`src/rtl/keypad_pkg.sv`:
```
// keypad_pkg: shared state type, column count and keymap
// for the 4x4 matrix keypad scanner.
package keypad_pkg;

  localparam int NUM_COLS = 4;

  typedef enum logic [1:0] {
    SCAN,
    DEBOUNCE,
    HELD,
    RELEASE
  } state_t;

  // Index of the lowest active-low bit; lowest index wins on ties.
  function automatic logic [1:0] low_idx(
    input logic [NUM_COLS-1:0] v
  );
    logic [1:0] idx;
    idx = 2'd0;
    for (int i = NUM_COLS - 1; i >= 0; i--)
      if (!v[i]) idx = 2'(i);
    return idx;
  endfunction

  function automatic logic [3:0] key_code(
    input logic [1:0] row,
    input logic [1:0] col
  );
    logic [3:0] code;
    case ({row, col})
      4'h0:    code = 4'h1;
      4'h1:    code = 4'h2;
      4'h2:    code = 4'h3;
      4'h3:    code = 4'hA;
      4'h4:    code = 4'h4;
      4'h5:    code = 4'h5;
      4'h6:    code = 4'h6;
      4'h7:    code = 4'hB;
      4'h8:    code = 4'h7;
      4'h9:    code = 4'h8;
      4'hA:    code = 4'h9;
      4'hB:    code = 4'hC;
      4'hC:    code = 4'hE;
      4'hD:    code = 4'h0;
      4'hE:    code = 4'hF;
      default: code = 4'hD;
    endcase
    return code;
  endfunction

endpackage

```
`src/rtl/keypad_scanner_if.sv`:
```
// keypad_scanner_if: accepted-key bus from the scanner to the
// two-digit seven-segment multiplexer.
interface keypad_scanner_if;

  logic [3:0] digit_new;
  logic [3:0] digit_old;
  logic       key_valid;

  modport master (
    output digit_new,
    output digit_old,
    output key_valid
  );

  modport slave (
    input digit_new,
    input digit_old,
    input key_valid
  );

endinterface

```
`src/rtl/sync_2ff.sv`:
```
// sync_2ff: two-flop synchronizer for the asynchronous keypad rows.
// Resets to all-ones, the idle (no key) row pattern.
module sync_2ff (
  input  logic       clk,
  input  logic       reset,
  input  logic [3:0] d,
  output logic [3:0] q
);

  logic [3:0] meta;

  always_ff @(posedge clk or negedge reset) begin
    if (!reset) begin
      meta <= 4'hF;
      q    <= 4'hF;
    end else begin
      meta <= d;
      q    <= meta;
    end
  end

endmodule

```
`src/rtl/keypad_scanner.sv`:
```
// keypad_scanner: 4x4 keypad column scan, press/release debounce
// and two-digit history of accepted keys.
module keypad_scanner
  import keypad_pkg::*;
#(
  parameter int SCAN_DIV        = 24000,
  parameter int DEBOUNCE_CYCLES = 480000
) (
  input  logic                    clk,
  input  logic                    reset,
  input  logic [3:0]              rows,
  output logic [3:0]              cols,
  keypad_scanner_if.master        disp
);

  localparam int SW = (SCAN_DIV > 1) ?
                      $clog2(SCAN_DIV) : 1;
  localparam int DW = (DEBOUNCE_CYCLES > 1) ?
                      $clog2(DEBOUNCE_CYCLES) : 1;

  state_t        state;
  state_t        state_nx;
  logic [3:0]    srows;
  logic [3:0]    latch_q;
  logic [SW-1:0] scan_q;
  logic [DW-1:0] deb_q;
  logic [3:0]    dnew_q;
  logic [3:0]    dold_q;
  logic          kv_q;

  logic any_low;
  logic match;
  logic scan_end;
  logic deb_end;

  logic col_adv;
  logic scan_clr;
  logic scan_inc;
  logic deb_clr;
  logic deb_inc;
  logic grab;
  logic accept;

  sync_2ff u_sync (
    .clk   (clk),
    .reset (reset),
    .d     (rows),
    .q     (srows)
  );

  assign any_low  = (srows != 4'hF);
  assign match    = (srows == latch_q);
  assign scan_end = (scan_q == SW'(SCAN_DIV - 1));
  assign deb_end  = (deb_q == DW'(DEBOUNCE_CYCLES - 1));

  always_ff @(posedge clk or negedge reset) begin
    if (!reset) state <= SCAN;
    else        state <= state_nx;
  end

  always_comb begin
    state_nx = state;
    unique case (state)
      SCAN:
        if (any_low) state_nx = DEBOUNCE;
      DEBOUNCE:
        if (!match)       state_nx = SCAN;
        else if (deb_end) state_nx = HELD;
      HELD:
        if (!any_low) state_nx = RELEASE;
      RELEASE:
        if (any_low)      state_nx = HELD;
        else if (deb_end) state_nx = SCAN;
      default:
        state_nx = SCAN;
    endcase
  end

  always_comb begin
    col_adv  = 1'b0;
    scan_clr = 1'b0;
    scan_inc = 1'b0;
    deb_clr  = 1'b0;
    deb_inc  = 1'b0;
    grab     = 1'b0;
    accept   = 1'b0;
    unique case (state)
      SCAN:
        if (any_low) begin
          grab    = 1'b1;
          deb_clr = 1'b1;
        end else if (scan_end) begin
          col_adv  = 1'b1;
          scan_clr = 1'b1;
        end else begin
          scan_inc = 1'b1;
        end
      DEBOUNCE:
        if (!match)       scan_clr = 1'b1;
        else if (deb_end) accept   = 1'b1;
        else              deb_inc  = 1'b1;
      HELD:
        if (!any_low) deb_clr = 1'b1;
      RELEASE:
        if (!any_low) begin
          if (deb_end) begin
            col_adv  = 1'b1;
            scan_clr = 1'b1;
          end else begin
            deb_inc = 1'b1;
          end
        end
      default: ;
    endcase
  end

  // Counters stop at their terminal count instead of wrapping.
  always_ff @(posedge clk or negedge reset) begin
    if (!reset) begin
      cols    <= 4'b1110;
      scan_q  <= '0;
      deb_q   <= '0;
      latch_q <= 4'hF;
      dnew_q  <= 4'h0;
      dold_q  <= 4'h0;
      kv_q    <= 1'b0;
    end else begin
      if (col_adv)
        cols <= {cols[2:0], cols[3]};
      if (scan_clr)
        scan_q <= '0;
      else if (scan_inc && !scan_end)
        scan_q <= scan_q + SW'(1);
      if (deb_clr)
        deb_q <= '0;
      else if (deb_inc && !deb_end)
        deb_q <= deb_q + DW'(1);
      if (grab)
        latch_q <= srows;
      kv_q <= accept;
      if (accept) begin
        dold_q <= dnew_q;
        dnew_q <= key_code(low_idx(latch_q),
                           low_idx(cols));
      end
    end
  end

  assign disp.digit_new = dnew_q;
  assign disp.digit_old = dold_q;
  assign disp.key_valid = kv_q;

endmodule

```
`src/flat_wrapper.sv`:
```
// flat-port wrapper written by rule: the top's interface ports become plain ports
module keypad_scanner_flat import keypad_pkg::*;
#(
  parameter int SCAN_DIV        = 24000,
  parameter int DEBOUNCE_CYCLES = 480000
)
  (clk, reset, rows, cols, disp_digit_new, disp_digit_old, disp_key_valid);
  keypad_scanner_if disp_i ();
  input  logic clk;
  input  logic reset;
  input  logic [3:0] rows;
  output logic [3:0] cols;
  output wire logic [$bits(disp_i.digit_new)-1:0] disp_digit_new;
  output wire logic [$bits(disp_i.digit_old)-1:0] disp_digit_old;
  output wire logic [$bits(disp_i.key_valid)-1:0] disp_key_valid;
  assign disp_digit_new = disp_i.digit_new;
  assign disp_digit_old = disp_i.digit_old;
  assign disp_key_valid = disp_i.key_valid;
  keypad_scanner #(.SCAN_DIV(SCAN_DIV), .DEBOUNCE_CYCLES(DEBOUNCE_CYCLES)) u_core (.clk(clk), .reset(reset), .rows(rows), .cols(cols), .disp(disp_i));
endmodule
```
`config.mk`:
```
export PLATFORM = ihp-sg13g2
export DESIGN_NAME = keypad_scanner_flat
export DESIGN_NICKNAME = d
export VERILOG_FILES = /design/src/rtl/keypad_pkg.sv /design/src/rtl/keypad_scanner_if.sv /design/src/rtl/sync_2ff.sv /design/src/rtl/keypad_scanner.sv /design/src/flat_wrapper.sv
export SDC_FILE = /design/constraint.sdc
export NUM_CORES = 1
export LEC_CHECK = 0
export ABC_AREA = 1
export BUFFER_PORTS_ARGS = -buffer_cell sg13g2_buf_2
export CORE_MARGIN = 30
export CORE_UTILIZATION = 53
export DETAILED_ROUTE_END_ITERATION = 8
export HOLD_SLACK_MARGIN = 0.1
export PLACE_DENSITY = 0.77
export SKIP_LAST_GASP = 1
export SYNTH_ARGS = -nofsm -noshare
export SYNTH_HDL_FRONTEND = slang
export SYNTH_SLANG_ARGS = --single-unit
```
`constraint.sdc`:
```
create_clock -name clk -period 1.4 [get_ports clk]
set_clock_uncertainty 0.15 [all_clocks]
set_input_delay 0.14 -clock clk [delete_from_list [all_inputs] [get_ports clk]]
set_output_delay 0.14 -clock clk [all_outputs]
set_load 0.03 [all_outputs]
```
After elaboration in Yosys (flattened, before gate mapping)
Memories as Yosys holds them, arrays and structs flattened. A register that Yosys moved wholly into a read port is not among the register bits.
Cells that the tools add are included.
- register bits after elaboration: 57
- bits in read-only memories: 64
- bits of input ports: 6
- output and inout port bits: 13
- memories: 1
- memories (memory ; words ; width ; read ports ; clocked after memory_dff ; wr ports ; line ; RTL):
    (name not given) ; 16 ; 4 ; 1 ; 1 ; 0 ; keypad_pkg.sv:30 ; case ({row, col})
- add/sub/neg operators: 2
- eq/ne operators: 11
- muxes and demuxes: 41
- reductions and logical operators: 9
- operators with widths (kind ; count):
    19-bit 2-to-1 mux ; 2
    2-bit 2-to-1 mux ; 16
    15-bit 2-to-1 mux ; 2
    19-bit by 1-bit adder with 19-bit output, second input constant ; 1
    19-bit equality test, second input constant ; 1
    1-bit 2-to-1 mux ; 16
    15-bit by 1-bit adder with 15-bit output, second input constant ; 1
    15-bit equality test, second input constant ; 1
    2-bit case mux with 4 select lines ; 1
    1-bit case mux with 2 select lines ; 3
    2-bit equality test, second input constant ; 2
    4-bit equality test ; 1
    4-bit inequality test, second input constant ; 1
    4-bit AND reduction ; 1
    2-bit nonzero test ; 2
    1-bit logical NOT ; 3
    3-bit by 1-bit inequality test with 1-bit output, second input constant ; 1
    3-bit inequality test, second input constant ; 1
    1-bit case mux with 3 select lines ; 1
    2-bit by 1-bit equality test with 1-bit output, second input constant ; 1
    1-bit logical AND ; 2
    2-bit logical NOT ; 1
    2-bit by 1-bit inequality test with 1-bit output, second input constant ; 1
    2-bit inequality test, second input constant ; 1

Logic depth before layout (Yosys ltp)
Gate-level depths: netlist of the first run.
- depth in word-level cells: 7
- depth in mapped cells: 14
- mapped depth without buffers: 14

Hierarchy
From an unflattened synthesis of the first run, not the netlist that was laid out.
- cells, all modules: 361
- area, all modules: 5561.1 µm²
- by module, submodules not included (module ; times used ; cells an instance ; area each (µm²) ; seq. area each (µm²)):
    keypad_scanner ; 1 ; 345 ; 5111.2 ; 2596.4
    sync_2ff ; 1 ; 16 ; 450.0 ; 391.9

Worst setup path after synthesis of the first run
OpenSTA, ideal clock, no wires.
- path kind: register to register
- from: register u_core.u_sync.q[2]
- to: register u_core.deb_q[17]
- setup time: 120 ps
- data arrival time: 1144 ps
- data required time: 1130 ps
- path slack: -14 ps
- stages on the path, launching flop included: 10
- period minus slack after synthesis: 1414 ps
- cells stage by stage: dfrbpq_1 > nor4_2 > nand3_1 > nand2_2 > nand3_1 > nor3_2 > nand3_1 > nor3_2 > nor2b_1 > nor2_1
- word-level cells in the longest chain between the ends: 5
- RTL lines (element ; line ; RTL):
    start, declared ; sync_2ff.sv:7 ; output logic [3:0] q
    start signal, assigned ; sync_2ff.sv:18 ; q <= meta;
    4-bit inequality test / 4-bit equality test (equally long branches) ; keypad_scanner.sv:51, keypad_scanner.sv:52 ;
    1-bit 2-to-1 mux, on equally long branches ; keypad_scanner.sv:105, keypad_scanner.sv:99 ;
    1-bit case mux with 2 select lines ; keypad_scanner.sv:87 ; unique case (state)
    1-bit logical AND ; keypad_scanner.sv:136 ; else if (deb_inc && !deb_end)
    2-bit nonzero test (no source line) ; -- ;
    end signal, assigned ; keypad_scanner.sv:137 ; deb_q <= deb_q + DW'(1);
    end, declared ; keypad_scanner.sv:26 ; logic [DW-1:0] deb_q;
Parallel ways exist; a longest one is shown, timed or not.
A chain may end at the register's enable or synchronous reset.

Final worst setup path of the first run
- from: register u_core.u_sync.q[2]
- to: register u_core.deb_q[15]
The elaborated chain is that of the path after synthesis.

==> reports/qor.txt, run 1 <==
Status = finished, violations left
Violated checks = fanout limit, setup timing
Num tapcells = 0
Initial Util = 0.5405
Crit-path slowest cell = dfrbpq_2
YS warnings = 1
Unrepaired setup endpoints after global routing = true
Final setup fails = 16
Max-slew headroom = 0.9040
Drc violations = 0
Max VDD drop = 7.513 mV
Slew Limit Fails = 0
FP Rows = 26
Register area share after synthesis = 0.5662
Worst-path clk slew = 0.03 ns
Vias in the first global route = 2538
Bufs and invs on worst path = 5
Die area = 25530 um^2
Overall Power = 4.727 mW
Global-route wire length before repair = 14220 um
Global-route usage over all layers = 0.04816
CP top delay family = buffers and inverters
Port buffer count = 18
Max-fanout violation count = 1
Clk pwr share = 0.310
Synth Instances = 336
Share of post-route cells with drive strength above 1 = 0.2771
Routed length on Metal4 = 474 um
Metal3 Usage GRT = 0.08214
Period utilization = 1.079
Metal3 wire length = 4128 um
Finished Layout Cells = 480
Congestion Overflow GR = 0
I/O Pins = 19
Worst path arrival time = 1.57 ns
Iteration-0 DRC Markers = 157
P_int = 3.761 mW
Total CTS buffers = 17
Clock Sinks = 61
Sw Pwr = 0.9655 mW
Busiest metal layer after global routing = Metal2
Vias per std cell = 5.533
Antenna Nets Post-Route = 0
Final count of hold timing violations = 0
Via Count = 2656
Total wire length = 9404 um
Combinational share of power = 0.157
Type of the worst min-delay path = primary input to flop
Least-Margin Pin Slew = 0.2407 ns
Initial DRT Pass Iterations = 4
Fin util = 0.7280
Die X = 159.8 um
Mapped cell area = 5278 um^2
Area delta synth->final = 34.69%
Wire per inst = 19.59 um
Worst Setup End Kind = flop
Synth Area per Inst = 15.71 um^2
CTS tree = built
Hold Slack = 0.1288 ns
Largest net degree at the start of global routing = 17
Final setup margin = -0.1110 ns
CTS root buffer = buf_4
Initial antenna violation count = 0
H-Tree Depth = 4
Shortest period the worst path allows = 1.511 ns
Placer Congestion = 0.5013
N_diodes = 0
Fmax = 661.8 MHz
Placed Cells = 413
Syn Nets = 342
Latest clock arrival within the worst-skew pair = 0.33 ns
Metal2 Usage GRT = 0.1138
Required time worst endpoint = 1.46 ns
Max Cap Viol = 0
Critical Path Most Common Cell = buf_1
Yosys cell types = 26
DP HPWL = 6191 um
Clock Tree Buf Depth = 2
Sw frac = 0.2043
CP max stage delay = 0.19 ns
Synthesized flop and latch total = 61
Final layout net count = 473
Worst setup SP type = flop
Sequential Power Share = 0.533
Pwr dens = 664.9 nW/um^2
CP Cell Sequence = nor4_2, buf_1, buf_1, buf_1, nor2_1, a21oi_2, inv_1, nor2_1, inv_1, a21oi_2, nor3_2
Max Fanout on Critical Path = 3
Core Region = 9765 um^2
Metal4 Usage GRT = 0
Die height = 159.8 um
Leak Pwr = 218.1 nW
Metal2 Wirelength = 4767 um
WS Path Type = flop to flop
==> per-stage QoR <==
step | TNS, ns | setup slack (ns) | area (um^2)
final | -0.8476 | -0.1110 | 7109
after global routing | -3.155 | -0.1959 | 7109
after CTS | -0.1780 | -0.03683 | 6639
after detailed placement | -0.3128 | -0.06645 | 5915
after global placement | -0.05572 | -0.03459 | 5915
after floorplan | -0.005439 | -0.005439 | 5282
==> tightest hold or removal path, stage by stage <==
cell and delay (ns):
dlygate4sd3_1 0.34, buf_2 0.07, inv_1 0.02
==> registers in the layout (all words and copies together) (netlist names) <==
signal / count
u_core.scan_q: 15
u_core.deb_q: 19
u_core.latch_q: 4
u_core.u_sync.q: 4
u_core.disp.digit_new: 4
u_core.disp.digit_old: 4
u_core.state: 2
u_core.u_sync.meta: 4
u_core.cols: 4
u_core.disp.key_valid: 1
==> synthesized netlist by cell type, drive strengths merged <==
cell / number / share of area
a21oi: 15 / 0.027
a22oi: 1 / 0.0021
and2: 4 / 0.0069
and3: 1 / 0.0024
buf: 3 / 0.0041
dfrbpq: 61 / 0.57
inv: 48 / 0.050
mux2: 5 / 0.017
nand2: 51 / 0.073
nand2b: 3 / 0.0062
nand3: 16 / 0.028
nand4: 4 / 0.0083
nor2: 48 / 0.068
nor2b: 14 / 0.025
nor3: 36 / 0.065
nor4: 3 / 0.0083
o21ai: 18 / 0.031
or2: 1 / 0.0017
xnor2: 4 / 0.011
==> cell type report <==
cell class	count	area (um^2)
multi-input cells	224	2279
fillers	417	2656
clock inverters	3	16.33
repair buffers	115	1045
flip-flops and latches	61	3008
clock buffers	29	479.0
inverters	48	281.2
==> cells by family (layout without fill, tap and decap cells) <==
| logic type | count (synthesis) | after routing | share of synthesized area |
|---|---|---|---|
| multiplexers | 5 | 5 | 0.01719 |
| flip-flops | 61 | 61 | 0.5662 |
| XOR/XNOR | 4 | 4 | 0.01100 |
| buffers and inverters | 51 | 195 | 0.05363 |
| AO/OA/AOI/OAI | 34 | 34 | 0.05981 |
| AND/OR/NAND/NOR | 181 | 181 | 0.2922 |
==> cell usage in the layout (no fill, tap or decap) <==
master         instances
dlygate4sd3_1         10
dfrbpq_2              11
nor3_2                20
nor4_2                 3
buf_8                 19
inv_1                 42
nand2_2               19
nand4_1                4
inv_4                  1
nand2b_2               1
buf_2                 23
mux2_1                 5
xnor2_1                4
inv_2                  8
and3_1                 1
a22oi_1                1
o21ai_1               18
and2_1                 4
nand2b_1               2
nor2b_2                6
nor2_2                14
nor3_1                16
or2_1                  1
nand3_1               16
dfrbpq_1              50
a21oi_1               12
a21oi_2                3
nor2_1                34
nand2_1               32
buf_1                 87
nor2b_1                8
buf_4                  5
==> final timing paths <==
kind,from,slack [ns],endpoint,cells after the start
max,u_core.u_sync.q[2]$_DFF_PN1_,-0.11,u_core.deb_q[15]$_DFFE_PN0P_,11
min,rows[0],0.13,u_core.u_sync.meta[0]$_DFF_PN1_,3
max reg2reg,u_core.u_sync.q[2]$_DFF_PN1_,-0.11,u_core.deb_q[15]$_DFFE_PN0P_,11
min reg2reg,u_core.disp.digit_old[3]$_DFFE_PN0P_,0.15,u_core.disp.digit_old[3]$_DFFE_PN0P_,2
max in group asynchronous,reset,0.46,u_core.cols[2]$_DFFE_PN1P_,4
min in group asynchronous,reset,0.26,u_core.deb_q[3]$_DFFE_PN0P_,2
==> power groups by stage <==
stage / Combinational (mW) / Sequential (mW) / Clock (mW)
global placement: 0.588 / 2.53 / 0
detailed placement: 0.609 / 2.54 / 0
floorplan: 0.353 / 2.54 / 0
CTS: 0.634 / 2.51 / 1.50
finish: 0.740 / 2.52 / 1.47
global route: 0.810 / 2.53 / 1.59
==> per-layer routing <==
layer | vias up | part of all wire
Metal4 | 3 | 0.050
Metal3 | 80 | 0.44
Metal1 | 1412 | -
Metal5 | - | 0.0036
Metal2 | 1161 | 0.51
==> timing repair <==
action	4_1_cts	5_1_grt
pin swaps	4	31
hold buffers	9	1
hold endpoints to repair	21	1
gates resized for setup	9	70
setup endpoints to repair	9	35
setup buffers	4	37
Note: power is estimated with default switching activity, not from simulation.
==> inputs of run 2 (changes only) <==
--- a/config.mk
+++ b/config.mk
@@ -8,11 +8,12 @@
 export ABC_AREA = 1
 export BUFFER_PORTS_ARGS = -buffer_cell sg13g2_buf_2
 export CORE_MARGIN = 30
-export CORE_UTILIZATION = 53
+export CORE_UTILIZATION = 54
 export DETAILED_ROUTE_END_ITERATION = 8
 export HOLD_SLACK_MARGIN = 0.1
-export PLACE_DENSITY = 0.77
+export PLACE_DENSITY = 0.78
 export SKIP_LAST_GASP = 1
 export SYNTH_ARGS = -nofsm -noshare
 export SYNTH_HDL_FRONTEND = slang
+export SYNTH_HIERARCHICAL = 1
 export SYNTH_SLANG_ARGS = --single-unit
==> run 2 against run 1 <==
  * The flow still finishes with violations (fanout limit, setup timing)
  * Non-clock buffer count rose by 64
  * Largest cell class unchanged
  * Synthesized area rose by 5.4%
  * First-iteration DRC count rose by 16%
  * Critical path depth did not move
  * Critical path type unchanged
==> reports/qor.txt, run 2 <==
Max VDD drop = 5.576 mV
Violated checks = fanout limit, setup timing
CTS tree = built
Congestion Overflow GR = 0
DP HPWL = 7283 um
Period utilization = 1.209
Die area = 26080 um^2
Final setup margin = -0.2933 ns
Pwr dens = 665.7 nW/um^2
Multi-input logic area = 2424 um^2
Post-synth top flop = dfrbpq_1
Final setup fails = 44
Synth Area per Inst = 15.40 um^2
Synth Instances = 361
FP Rows = 26
Placer Congestion = 0.5046
Largest register by flop count = u_core/deb_q
Final count of hold timing violations = 0
Type of the worst min-delay path = primary input to flop
Post-place setup slack = -0.1194 ns
Filler Cell Count = 363
Worst-path clk slew = 0.03 ns
Least-Margin Pin Slew = 0.2928 ns
Vias in the first global route = 2919
Worst Setup End Kind = flop
Yosys cell types = 27
Hold Slack = 0.1261 ns
Area delta synth->final = 43.13%
Mapped cell area = 5561 um^2
Register area = 2994 um^2
Placed Area = 6410 um^2
YS warnings = 5
Commonest non-fill, non-tap cell in the layout = buf_1
CTS root buffer = buf_4
Unrepaired setup endpoints after global routing = true
Worst setup SP type = flop
Shortest period the worst path allows = 1.693 ns
Total wire length = 12270 um
Max reg flops = 19
Finished Layout Cells = 558
Max Fanout on Critical Path = 3
Count leader, synth = dfrbpq_1
Status = finished, violations left
Share of post-route cells with drive strength above 1 = 0.3172
Worst path arrival time = 1.75 ns
Fin area = 7960 um^2
Synthesized flop and latch total = 61
Antenna Nets Post-Route = 0
Synth cell count leaders = 61 x dfrbpq_1, 53 x inv_1, 48 x nor2_1, 45 x nand2_1
Global-route usage over all layers = 0.05888
H-Tree Depth = 4
Leak Pwr = 192.4 nW
Area leader, netlist = dfrbpq_1
Port buffer count = 18
Area contributors post-synth = dfrbpq_1 54%, nor2_1 6.3%, nand2_1 5.9%, inv_1 5.2%, nor3_2 4.4%
Core Region = 9907 um^2
Num tapcells = 0
Die X = 161.5 um
Initial DRT Pass Iterations = 5
Largest regs = u_core/deb_q x19, u_core/scan_q x15
N_diodes = 0
Max-fanout violation count = 1
Slew Limit Fails = 0
WS Path Type = flop to flop
Latest clock arrival within the worst-skew pair = 0.33 ns
Clock Sinks = 61
Wire per inst = 22.00 um
Clock Tree Buf Depth = 2
Final layout net count = 563
Most frequent cells in the layout = 119 x buf_1, 58 x dfrbpq_1, 49 x inv_1
Vias per std cell = 5.837
FF-to-FF path depth = 11
Initial antenna violation count = 0
Via Count = 3257
Largest net degree at the start of global routing = 17
Max-slew headroom = 0.8832
Fmax = 590.6 MHz
Placed Cells = 468
I/O Pins = 19
Worst hold path stage count = 3
Register area share after synthesis = 0.5374
Global-route wire length before repair = 17700 um
Overall Power = 5.299 mW
Initial Util = 0.5614
R2R Setup Slk = -0.29 ns
Die height = 161.5 um
Required time worst endpoint = 1.46 ns
Share of the synthesized area in the top cell type = 0.5374
Max Cap Viol = 0
Total CTS buffers = 17
Iteration-0 DRC Markers = 182
Syn Nets = 367
Drc violations = 0
==> run 2: cell families (layout without fill, tap and decap cells) <==
logic type / Yosys count / in the layout / synth area share
compound gates: 39 / 39 / 0.06525
buf+inv: 66 / 263 / 0.07276
mux: 1 / 1 / 0.003263
simple gates: 190 / 190 / 0.3109
flops: 61 / 61 / 0.5374
xor+xnor: 4 / 4 / 0.01044
==> run 2: report_power, final <==
part	internal (mW)	switching [mW]	total, mW
sequential	2.51	0.0439	2.55
combinational	0.717	0.672	1.39
clock	0.865	0.490	1.36
==> run 2: metrics by stage <==
step                      utilization  setup TNS [ns]
after floorplan                     -               0
after global placement         0.6471         -0.5664
after detailed placement       0.6471          -1.389
after CTS                      0.7535          -1.977
after global routing           0.8035          -9.283
final                          0.8035          -6.279
==> run 2: final timing paths <==
| check | start | to |
|---|---|---|
| setup / recovery | u_core/deb_q[2]$_DFFE_PN0P_ | u_core/deb_q[18]$_DFFE_PN0P_ |
| hold / removal | rows[2] | u_core/u_sync/meta[2]$_DFF_PN1_ |
| setup reg to reg | u_core/deb_q[2]$_DFFE_PN0P_ | u_core/deb_q[18]$_DFFE_PN0P_ |
| hold reg to reg | u_core/disp.digit_old[1]$_DFFE_PN0P_ | u_core/disp.digit_old[1]$_DFFE_PN0P_ |
| max in group asynchronous | reset | u_core/scan_q[3]$_DFFE_PN0P_ |
| min in group asynchronous | reset | u_core/deb_q[8]$_DFFE_PN0P_ |
==> run 2: layer usage <==
layer,wire (um),up-vias,GRT usage,share of wire
Metal5,0,-,0,0
Metal4,1038,0,0.002413,0.085
Metal3,4534,195,0.08402,0.37
Metal2,6701,1458,0.1579,0.55
Metal1,-,1604,-,-
==> run 2: worst max-delay path, stage by stage, from the launching register on <==
cell and delay (ns):
dfrbpq_1 0.20, nand2_2 0.08, nor2_2 0.08, buf_2 0.09, nand3_1 0.14, nor3_2 0.16
nand4_1 0.22, nor3_2 0.16, nand3_1 0.14, nand2_1 0.07, nand2_2 0.05, nor2b_2 0.04
==> run 2: layout make-up <==
type                       count  share of cell area
timing repair buffer         179              0.2175
clock inverter                 3            0.002052
sequential                    61              0.3761
inverter                      64             0.05060
multi-input combinational    234              0.3045
clock buffer                  17             0.04924
==> run 2: timing repair <==
item	in CTS	in global routing
gates resized for setup	44	51
hold endpoints to repair	27	0
setup endpoints to repair	32	49
setup buffers	33	40
pin swaps	20	37
hold buffers	9	0
